`config.mk`:
```
export PLATFORM = ihp-sg13g2
export DESIGN_NAME = icache
export DESIGN_NICKNAME = d
export VERILOG_FILES = /design/src/rtl/icache_pkg.sv /design/src/rtl/icache.sv
export SDC_FILE = /design/constraint.sdc
export NUM_CORES = 1
export LEC_CHECK = 0
export BUFFER_PORTS_ARGS = -buffer_cell sg13g2_buf_2
export CAP_MARGIN = 20
export CORE_ASPECT_RATIO = 1.4
export CORE_MARGIN = 24
export CORE_UTILIZATION = 55
export CTS_CLUSTER_DIAMETER = 120
export DETAILED_ROUTE_END_ITERATION = 8
export GPL_TIMING_DRIVEN = 0
export PLACE_DENSITY = 0.78
export SLEW_MARGIN = 40
export SYNTH_ARGS = -nofsm -noshare
export SYNTH_HDL_FRONTEND = slang
export SYNTH_SLANG_ARGS = --single-unit
```
`constraint.sdc`:
```
create_clock -name CLK -period 2.9 [get_ports CLK]
set_input_delay 0.58 -clock CLK [delete_from_list [all_inputs] [get_ports CLK]]
set_output_delay 0.58 -clock CLK [all_outputs]
set_load 0.02 [all_outputs]
```
`src/rtl/icache_pkg.sv`:
```
// Shared types for the direct-mapped instruction cache: address fields, frame
// layout and controller state.
package icache_pkg;

    localparam int SETS  = 16;
    localparam int IDX_W = $clog2(SETS);
    localparam int TAG_W = 32 - IDX_W - 2;

    typedef logic [31:0] word_t;

    typedef struct packed {
        logic [TAG_W-1:0] tag;
        logic [IDX_W-1:0] idx;
        logic [1:0]       bytoff;
    } icachef_t;

    typedef struct packed {
        logic             valid;
        logic [TAG_W-1:0] tag;
        word_t            data;
    } icache_frame_t;

    typedef enum logic {
        IDLE  = 1'b0,
        FETCH = 1'b1
    } icache_state_t;

endpackage

```
`src/rtl/icache.sv`:
```
// Direct-mapped read-only instruction cache: same-cycle hits, one-word fills
// from the memory controller on a miss, plus hit/fill performance counters.
module icache
    import icache_pkg::*;
(
    input  logic        CLK,
    input  logic        nRST,
    input  logic        imemREN,
    input  logic [31:0] imemaddr,
    output logic        ihit,
    output logic [31:0] imemload,
    output logic        iREN,
    output logic [31:0] iaddr,
    input  logic        iwait,
    input  logic [31:0] iload,
    output logic [31:0] hit_cnt,
    output logic [31:0] miss_cnt
);

    icache_frame_t               r_frames [SETS];
    icache_state_t               r_state;
    logic [TAG_W+IDX_W-1:0]      r_miss_addr;
    logic                        r_iren;
    logic [31:0]                 r_iaddr;
    logic [31:0]                 r_hit_cnt;
    logic [31:0]                 r_miss_cnt;

    icachef_t                    w_req;
    icache_frame_t               w_frame;
    logic                        w_hit;
    word_t                       w_load;
    logic                        w_fill;
    icache_state_t               w_next_state;
    logic [IDX_W-1:0]            w_fill_idx;
    logic [TAG_W-1:0]            w_fill_tag;

    assign w_req      = imemaddr;
    assign w_frame    = r_frames[w_req.idx];
    assign w_fill_idx = r_miss_addr[IDX_W-1:0];
    assign w_fill_tag = r_miss_addr[TAG_W+IDX_W-1:IDX_W];

    // Hit detection, fill acceptance and next-state selection.
    always_comb begin
        w_hit        = 1'b0;
        w_load       = 32'h0000_0000;
        w_fill       = 1'b0;
        w_next_state = r_state;
        case (r_state)
            IDLE: begin
                if (imemREN && w_frame.valid && (w_frame.tag == w_req.tag)) begin
                    w_hit  = 1'b1;
                    w_load = w_frame.data;
                end else if (imemREN) begin
                    w_next_state = FETCH;
                end else begin
                    w_next_state = IDLE;
                end
            end
            FETCH: begin
                // Fill completes regardless of what the fetch port does now.
                if (!iwait) begin
                    w_fill       = 1'b1;
                    w_next_state = IDLE;
                end else begin
                    w_next_state = FETCH;
                end
            end
            default: begin
                w_next_state = IDLE;
            end
        endcase
    end

    // Controller state, miss address and registered fill request outputs.
    always_ff @(posedge CLK or negedge nRST) begin
        if (!nRST) begin
            r_state     <= IDLE;
            r_miss_addr <= '0;
            r_iren      <= 1'b0;
            r_iaddr     <= 32'h0000_0000;
        end else begin
            r_state <= w_next_state;
            if ((r_state == IDLE) && (w_next_state == FETCH)) begin
                r_miss_addr <= {w_req.tag, w_req.idx};
                r_iren      <= 1'b1;
                r_iaddr     <= {w_req.tag, w_req.idx, 2'b00};
            end else if (w_next_state == IDLE) begin
                r_iren      <= 1'b0;
                r_iaddr     <= 32'h0000_0000;
            end else begin
                r_iren      <= r_iren;
                r_iaddr     <= r_iaddr;
            end
        end
    end

    // Frame array: a fill evicts whatever occupies the indexed frame.
    always_ff @(posedge CLK or negedge nRST) begin
        if (!nRST) begin
            for (int i = 0; i < SETS; i++) begin
                r_frames[i] <= '0;
            end
        end else begin
            if (w_fill) begin
                r_frames[w_fill_idx] <= '{valid: 1'b1, tag: w_fill_tag, data: iload};
            end
        end
    end

    // Performance counters, wrapping modulo 2^32.
    always_ff @(posedge CLK or negedge nRST) begin
        if (!nRST) begin
            r_hit_cnt  <= 32'h0000_0000;
            r_miss_cnt <= 32'h0000_0000;
        end else begin
            if (w_hit) begin
                r_hit_cnt <= r_hit_cnt + 32'd1;
            end
            if (w_fill) begin
                r_miss_cnt <= r_miss_cnt + 32'd1;
            end
        end
    end

    assign ihit     = w_hit;
    assign imemload = w_load;
    assign iREN     = r_iren;
    assign iaddr    = r_iaddr;
    assign hit_cnt  = r_hit_cnt;
    assign miss_cnt = r_miss_cnt;

endmodule

```
==> results.toml, run 1 <==
[run_status]
status = "complete, but fails checks"
violations = "fanout limit, setup timing"

[timing]
grt_setup_unrepaired = "yes"
tns_ps = -62140
layout_min_cycle_time_ps = 3780
tightest_slew_ps = 595
slew_headroom_pct = 76.3
finalMaxSlewViolations = 0
timing.final.ws_setup_ps = -875
fmax_ghz = 0.265
skew_ps = 18.1
fanout_violations = 1
setup_viol = 106
fin_crit_sh_pct = 130
hold_violations = 0

[power_and_ir_drop]
power.switching_mw = 9.30
p_leak_nw = 4470
internal_power_mw = 41.9
pwr-share-comb_pct = 14.5
switching_share_pct = 18.2
p_clk_share_pct = 27.6
total_power_mw = 51.2
seqPwrFrac_pct = 57.9
power_density_mw_per_mm2 = 488
ir_worst_vdd_mv = 7.67

[cts]
cts_max_level = 5
cts_made_buffers = 183
clock_path_buffers = 4
cts_tree = "done"
clkSinkCount = 1070
clockRootBuffer = "buf_16"
clk_latency_ps = 420
cts_hold_buf = 0
clk_pin_slew_worst_paths_ps = 20

[grt]
busiest_layer = "Metal2"
grt_pass1_wl_um = 291000
grt_util_all_layers_pct = 13.0
use_metal2_pct = 32.9
grt.overflow.total = 0
grt_max_degree = 17
grt_use_metal3_pct = 19.0
grt_use_metal4_pct = 1.45
antenna_found_initial = 0
first_global_vias = 32400

[yosys]
synth-warning-count = 1
ys_ff_latch = 1070
seq_area_frac_synth_pct = 58.8
synthTopCellsByArea = "dfrbpq_1, mux2_1, mux4_1"
synth_top_flop_cell = "dfrbpq_1"
synth_top_area_cell = "dfrbpq_1"
synth_cells = 3222
yosysUniqueCellTypes = 34
synth_top_cell_area_share_pct = 58.8
synth_area_per_cell_sq_um = 27.7
ys_top_cells_by_count = "dfrbpq_1, mux2_1, buf_1"
syn_area_sq_mm = 0.0892
yosysMostFrequentCell = "dfrbpq_1"

[route]
wire_per_inst_um = 51.5
dr.pass1.iters = 5
final_antenna_net_count = 0
num_vias = 31200
avgViaCountPerCell = 7.73
drt_iter0_drc = 2254
drc_errors = 0
wl_um = 208000

[hold_path]
hp-class = "reg -> reg"
min_path_cells = 1
min_from = "miss_cnt[31]"
hold_end = "miss_cnt[31]"

[floorplanning]
start_util_pct = 55.5
core-area_sq_mm = 0.161
dieWidth_um = 388
dieArea_sq_mm = 0.204
n_tap_cell = 0
ioPinCount = 198
die_h_um = 524
rows = 125

[place]
dp_hpwl_um = 154000
port-buffer-count = 151
place_area_sq_mm = 0.0937
place.gp.congestion = 0.481

[finish]
multiInputGateArea_sq_mm = 0.0333
fin_nets = 4103
syn2layout_area_growth_pct = 17.6
drive_gt1_share_pct = 13.6
fillers = 6560
fin_area_sq_mm = 0.105
layout.area.seq_sq_mm = 0.0524
diodes = 0

[critical_path]
r2r_cells = 24
reg2reg_setup_slack_ps = -410
worst-setup-path-type = "in -> out"
r2r-start = "r_frames[928]"
worstPathMaxFanout = 6
startpoint_type = "input pin"
cp-end-kind = "primary output"
arrival_ps = 3200
r2r_end = "r_miss_addr[16]"
required_ps = 2320

[job]
cap_violations = 0
[per-layer routing]
metal	routed length [um]	up-vias	share of wire, %
Metal1	-	14400	-
Metal2	111000	15700	53
Metal3	84900	1089	41
Metal4	12400	12	6.0
Metal5	74	-	0.036
[power groups by stage]
stage	combinational, mW	sequential (mW)	clock [mW]
after floorplan	5.51	29.0	0
after global placement	6.73	30.6	0
after detailed placement	7.16	29.6	0
after CTS	7.35	29.6	14.1
after global routing	7.89	29.9	14.6
final	7.43	29.6	14.1
[cells by family (layout without fill, tap and decap cells)]
| family | count (synthesis) | in the layout | share of synthesized area (%) |
|---|---|---|---|
| AOI/OAI and AO/OA | 41 | 41 | 0.439 |
| xor gates and xnor gates | 92 | 92 | 1.50 |
| buffers and inverters | 417 | 1234 | 3.99 |
| DFF | 1070 | 1070 | 58.8 |
| muxes | 1315 | 1315 | 32.4 |
| other | 1 | 2 | 0.00814 |
| and+or+nand+nor | 286 | 286 | 2.87 |
[stage by stage]
stage | util (%) | std cells | hold WS [ps] | setup WS, ps
CTS | 65.1 | 4032 | 271 | -841
detailed placement | 58.3 | 3801 | 271 | -3090
global placement | 56.3 | 3374 | 271 | -11230
finish | 65.2 | 4040 | 275 | -875
floorplan | - | 3223 | 285 | 1.50
global route | 65.2 | 4040 | 280 | -950
[worst max-delay path: stages]
cell,delay (ps)
buf_16,60
buf_16,70
buf_16,80
mux2_1,160
mux4_1,200
xnor2_1,250
a221oi_1,270
nand4_1,390
nor4_2,190
buf_1,130
and4_2,180
buf_8,100
buf_1,120
buf_16,100
buf_16,60
and2_2,150
buf_8,100
[cells in the final DEF, fill, tap and decap left out, types with 4 or more instances in the layout]
master | Yosys | routed
nor4_2 | 2 | 7
buf_2 | 20 | 174
nand3_1 | 26 | 26
and2_2 | 0 | 24
nand2_1 | 82 | 82
nor4_1 | 14 | 9
nor2_1 | 28 | 27
buf_8 | 18 | 82
mux2_1 | 1062 | 1061
nand4_1 | 27 | 27
nand2b_1 | 8 | 8
inv_1 | 41 | 40
dfrbpq_1 | 1070 | 1070
buf_4 | 38 | 30
or2_1 | 18 | 18
nor3_1 | 22 | 21
buf_16 | 0 | 220
and2_1 | 43 | 19
and4_1 | 5 | 4
buf_1 | 297 | 683
xnor2_1 | 81 | 81
xor2_1 | 11 | 11
mux4_1 | 253 | 253
o21ai_1 | 36 | 36
[timing repair]
item / in CTS / in global routing
gates resized for setup: 284 / 25
setup buffers: 45 / 19
pin swaps: 12 / 7
endpoints found under the setup margin: 228 / 216
[cell type report]
| type | instances | share of cell area, % |
|---|---|---|
| Buffer | 370 | 3.57 |
| Clock buffer | 189 | 8.17 |
| Clock inverter | 1 | 0.00692 |
| Inverter | 44 | 0.249 |
| Multi-Input combinational cell | 1734 | 31.8 |
| Sequential cell | 1070 | 50.0 |
| Tie cell | 2 | 0.0138 |
| Timing Repair Buffer | 630 | 6.26 |
[sequential cells by signal (all words and copies together) (netlist names)]
name	cells
iREN	1
r_state	1
iaddr	30
hit_cnt	32
miss_cnt	32
r_miss_addr	30
r_frames	944
[worst max-delay path by stage]
stage,start,slack [ps],end
after floorplan,imemaddr[3],2,imemload[22]
after global placement,nRST,-11230,r_frames[20]
after detailed placement,imemaddr[2],-3090,imemload[30]
after CTS,imemaddr[5],-840,imemload[30]
after global routing,imemaddr[5],-950,imemload[0]
final,imemaddr[5],-880,imemload[1]
Power figures use the tool's default switching activity.
==> inputs of run 2 (changes only) <==
--- a/config.mk
+++ b/config.mk
@@ -9,11 +9,11 @@
 export CAP_MARGIN = 20
 export CORE_ASPECT_RATIO = 1.4
 export CORE_MARGIN = 24
-export CORE_UTILIZATION = 55
+export CORE_UTILIZATION = 65
 export CTS_CLUSTER_DIAMETER = 120
 export DETAILED_ROUTE_END_ITERATION = 8
 export GPL_TIMING_DRIVEN = 0
-export PLACE_DENSITY = 0.78
+export PLACE_DENSITY = 0.87
 export SLEW_MARGIN = 40
 export SYNTH_ARGS = -nofsm -noshare
 export SYNTH_HDL_FRONTEND = slang
==> constraint.sdc (replaced) <==
create_clock -name CLK -period 4.7 [get_ports CLK]
set_input_delay 0.94 -clock CLK [delete_from_list [all_inputs] [get_ports CLK]]
set_output_delay 0.94 -clock CLK [all_outputs]
set_load 0.02 [all_outputs]
==> results.toml, run 2 (synthesis results as in run 1) <==
[power_and_ir_drop]
power.switching_mw = 6.00
internal_power_mw = 25.8
pwr-share-comb_pct = 14.8
p_leak_nw = 3060
seqPwrFrac_pct = 57.9
p_clk_share_pct = 27.3
power_density_mw_per_mm2 = 309
ir_worst_vdd_mv = 5.48
switching_share_pct = 18.9

[critical_path]
cp-end-kind = "primary output"
startpoint_type = "input pin"
worstPathMaxFanout = 8
crit_top_cell = "buf_2"
max_stage_delay_ps = 320
path_cells = "buf_8, buf_8, buf_2, buf_2, buf_1, buf_2, buf_2, buf_2, buf_1, buf_2, mux4_1, mux4_1, and2_2, buf_8"
arrival_ps = 3700
required_ps = 3760
worst-setup-path-type = "in -> out"
cp-startpoint = "imemaddr[4]"
slowest_stage = "mux4_1"
r2r-start = "r_state"

[timing]
grt_setup_unrepaired = "no"
timing.final.ws_setup_ps = 57.5
layout_min_cycle_time_ps = 4640
fmax_ghz = 0.215
skew_ps = 15.2
hold_violations = 0
holdWs_ps = 278
finalMaxSlewViolations = 0
slew_headroom_pct = 75.1
tightest_slew_ps = 624
setup_viol = 0
tns_ps = 0
fin_crit_sh_pct = 98.8
fanout_violations = 1

[finish]
largest_register = "r_frames"
fillers = 4400
fin_nets = 4064
syn2layout_area_growth_pct = 15.4
layout_commonest_cell = "dfrbpq_1"
final_cell_mix = "dfrbpq_1, mux2_1, buf_1"
layout.area.seq_sq_mm = 0.0524
largest_reg_flops = 944
diodes = 0
multiInputGateArea_sq_mm = 0.0332
drive_gt1_share_pct = 12.0

[cts]
cts_max_level = 5
cts_tree = "done"
clock_path_buffers = 4
clkSinkCount = 1070
clk_latency_ps = 410
clockRootBuffer = "buf_16"
cts_made_buffers = 183
clk_pin_slew_worst_paths_ps = 20

[floorplanning]
dieWidth_um = 361
dieArea_sq_mm = 0.176
core-area_sq_mm = 0.136
die_h_um = 486
n_tap_cell = 0
ioPinCount = 198
start_util_pct = 65.6
rows = 115

[job]
cap_violations = 0

[place]
port-buffer-count = 151
place.gp.congestion = 0.514
pre_cts_ws_ps = -1830
dp_hpwl_um = 155000

[route]
final_antenna_net_count = 0
dr.pass1.iters = 5
wire_per_inst_um = 53.2
avgViaCountPerCell = 8.16
drt_iter0_drc = 2612
drc_errors = 0
num_vias = 32700
wl_um = 213000

[grt]
grt_util_all_layers_pct = 15.3
grt_max_degree = 17
grt_pass1_wl_um = 301000
antenna_found_initial = 1
grt.overflow.total = 0
first_global_vias = 33200

[run_status]
status = "complete, but fails checks"
violations = "fanout limit"

[hold_path]
hp-class = "reg -> reg"
min_from = "iaddr[30]"
## run 2: cell types whose count changed in the layout (fill, tap and decap cells not counted), sizes merged
cell	change
buf	-39
## run 2: metal layers
metal / routed length, um / global-route usage [%] / part of all wire [%]
Metal2: 109000 / 39.0 / 51
Metal3: 82700 / 21.0 / 39
Metal4: 20400 / 3.27 / 9.6
Metal5: 238 / 0 / 0.11
## run 2: layout make-up
class | instances | share of cell area (%)
clock inverters | 1 | 0.00705
inverters | 44 | 0.259
multi-input cells | 1734 | 32.3
flip-flops and latches | 1070 | 50.9
clock buffers | 189 | 8.33
repair buffers | 589 | 4.88
tie cells | 2 | 0.0141
plain buffers | 372 | 3.29
## run 2: power by group through the flow
stage,sequential [mW],clock [mW],combinational (mW)
after floorplan,17.9,0,3.40
after global placement,18.7,0,4.16
after detailed placement,18.4,0,4.49
after CTS,18.3,8.63,4.61
after global routing,18.6,8.95,4.95
final,18.4,8.69,4.69
## run 2: path summary, 6_finish.rpt
check                           endpoint  slack, ps  cells after the start
setup / recovery            imemload[30]         60                     14
hold / removal                 iaddr[30]        280                      2
setup reg to reg           r_frames[579]       1280                     13
hold reg to reg                iaddr[30]        280                      2
max in group asynchronous  r_frames[626]       2330                      7
min in group asynchronous  r_frames[258]       1510                      4
## run 2: critical path: cells and delay by family
kind          cells  cell delay [ps]
mux               2              520
simple gates      1              140
buf+inv          11             2070
## run 2: what timing repair did
item / in CTS / in global routing
pin swaps: 5 / 16
setup buffers: 1 / 4
gates resized for setup: 90 / 35
hold endpoints to repair: 0 / 0
endpoints found under the setup margin: 63 / 31
hold buffers: 0 / 0
## run 2: per-stage QoR
| stage | total power, mW | utilization, % | std cells | instance area, sq um |
|---|---|---|---|---|
| floorplan | 21.3 | - | 3223 | 89200 |
| global placement | 22.9 | 66.6 | 3374 | 90600 |
| detailed placement | 22.9 | 68.9 | 3805 | 93700 |
| CTS | 31.6 | 75.4 | 3995 | 103000 |
| global route | 32.5 | 75.6 | 4001 | 103000 |
| finish | 31.8 | 75.6 | 4001 | 103000 |
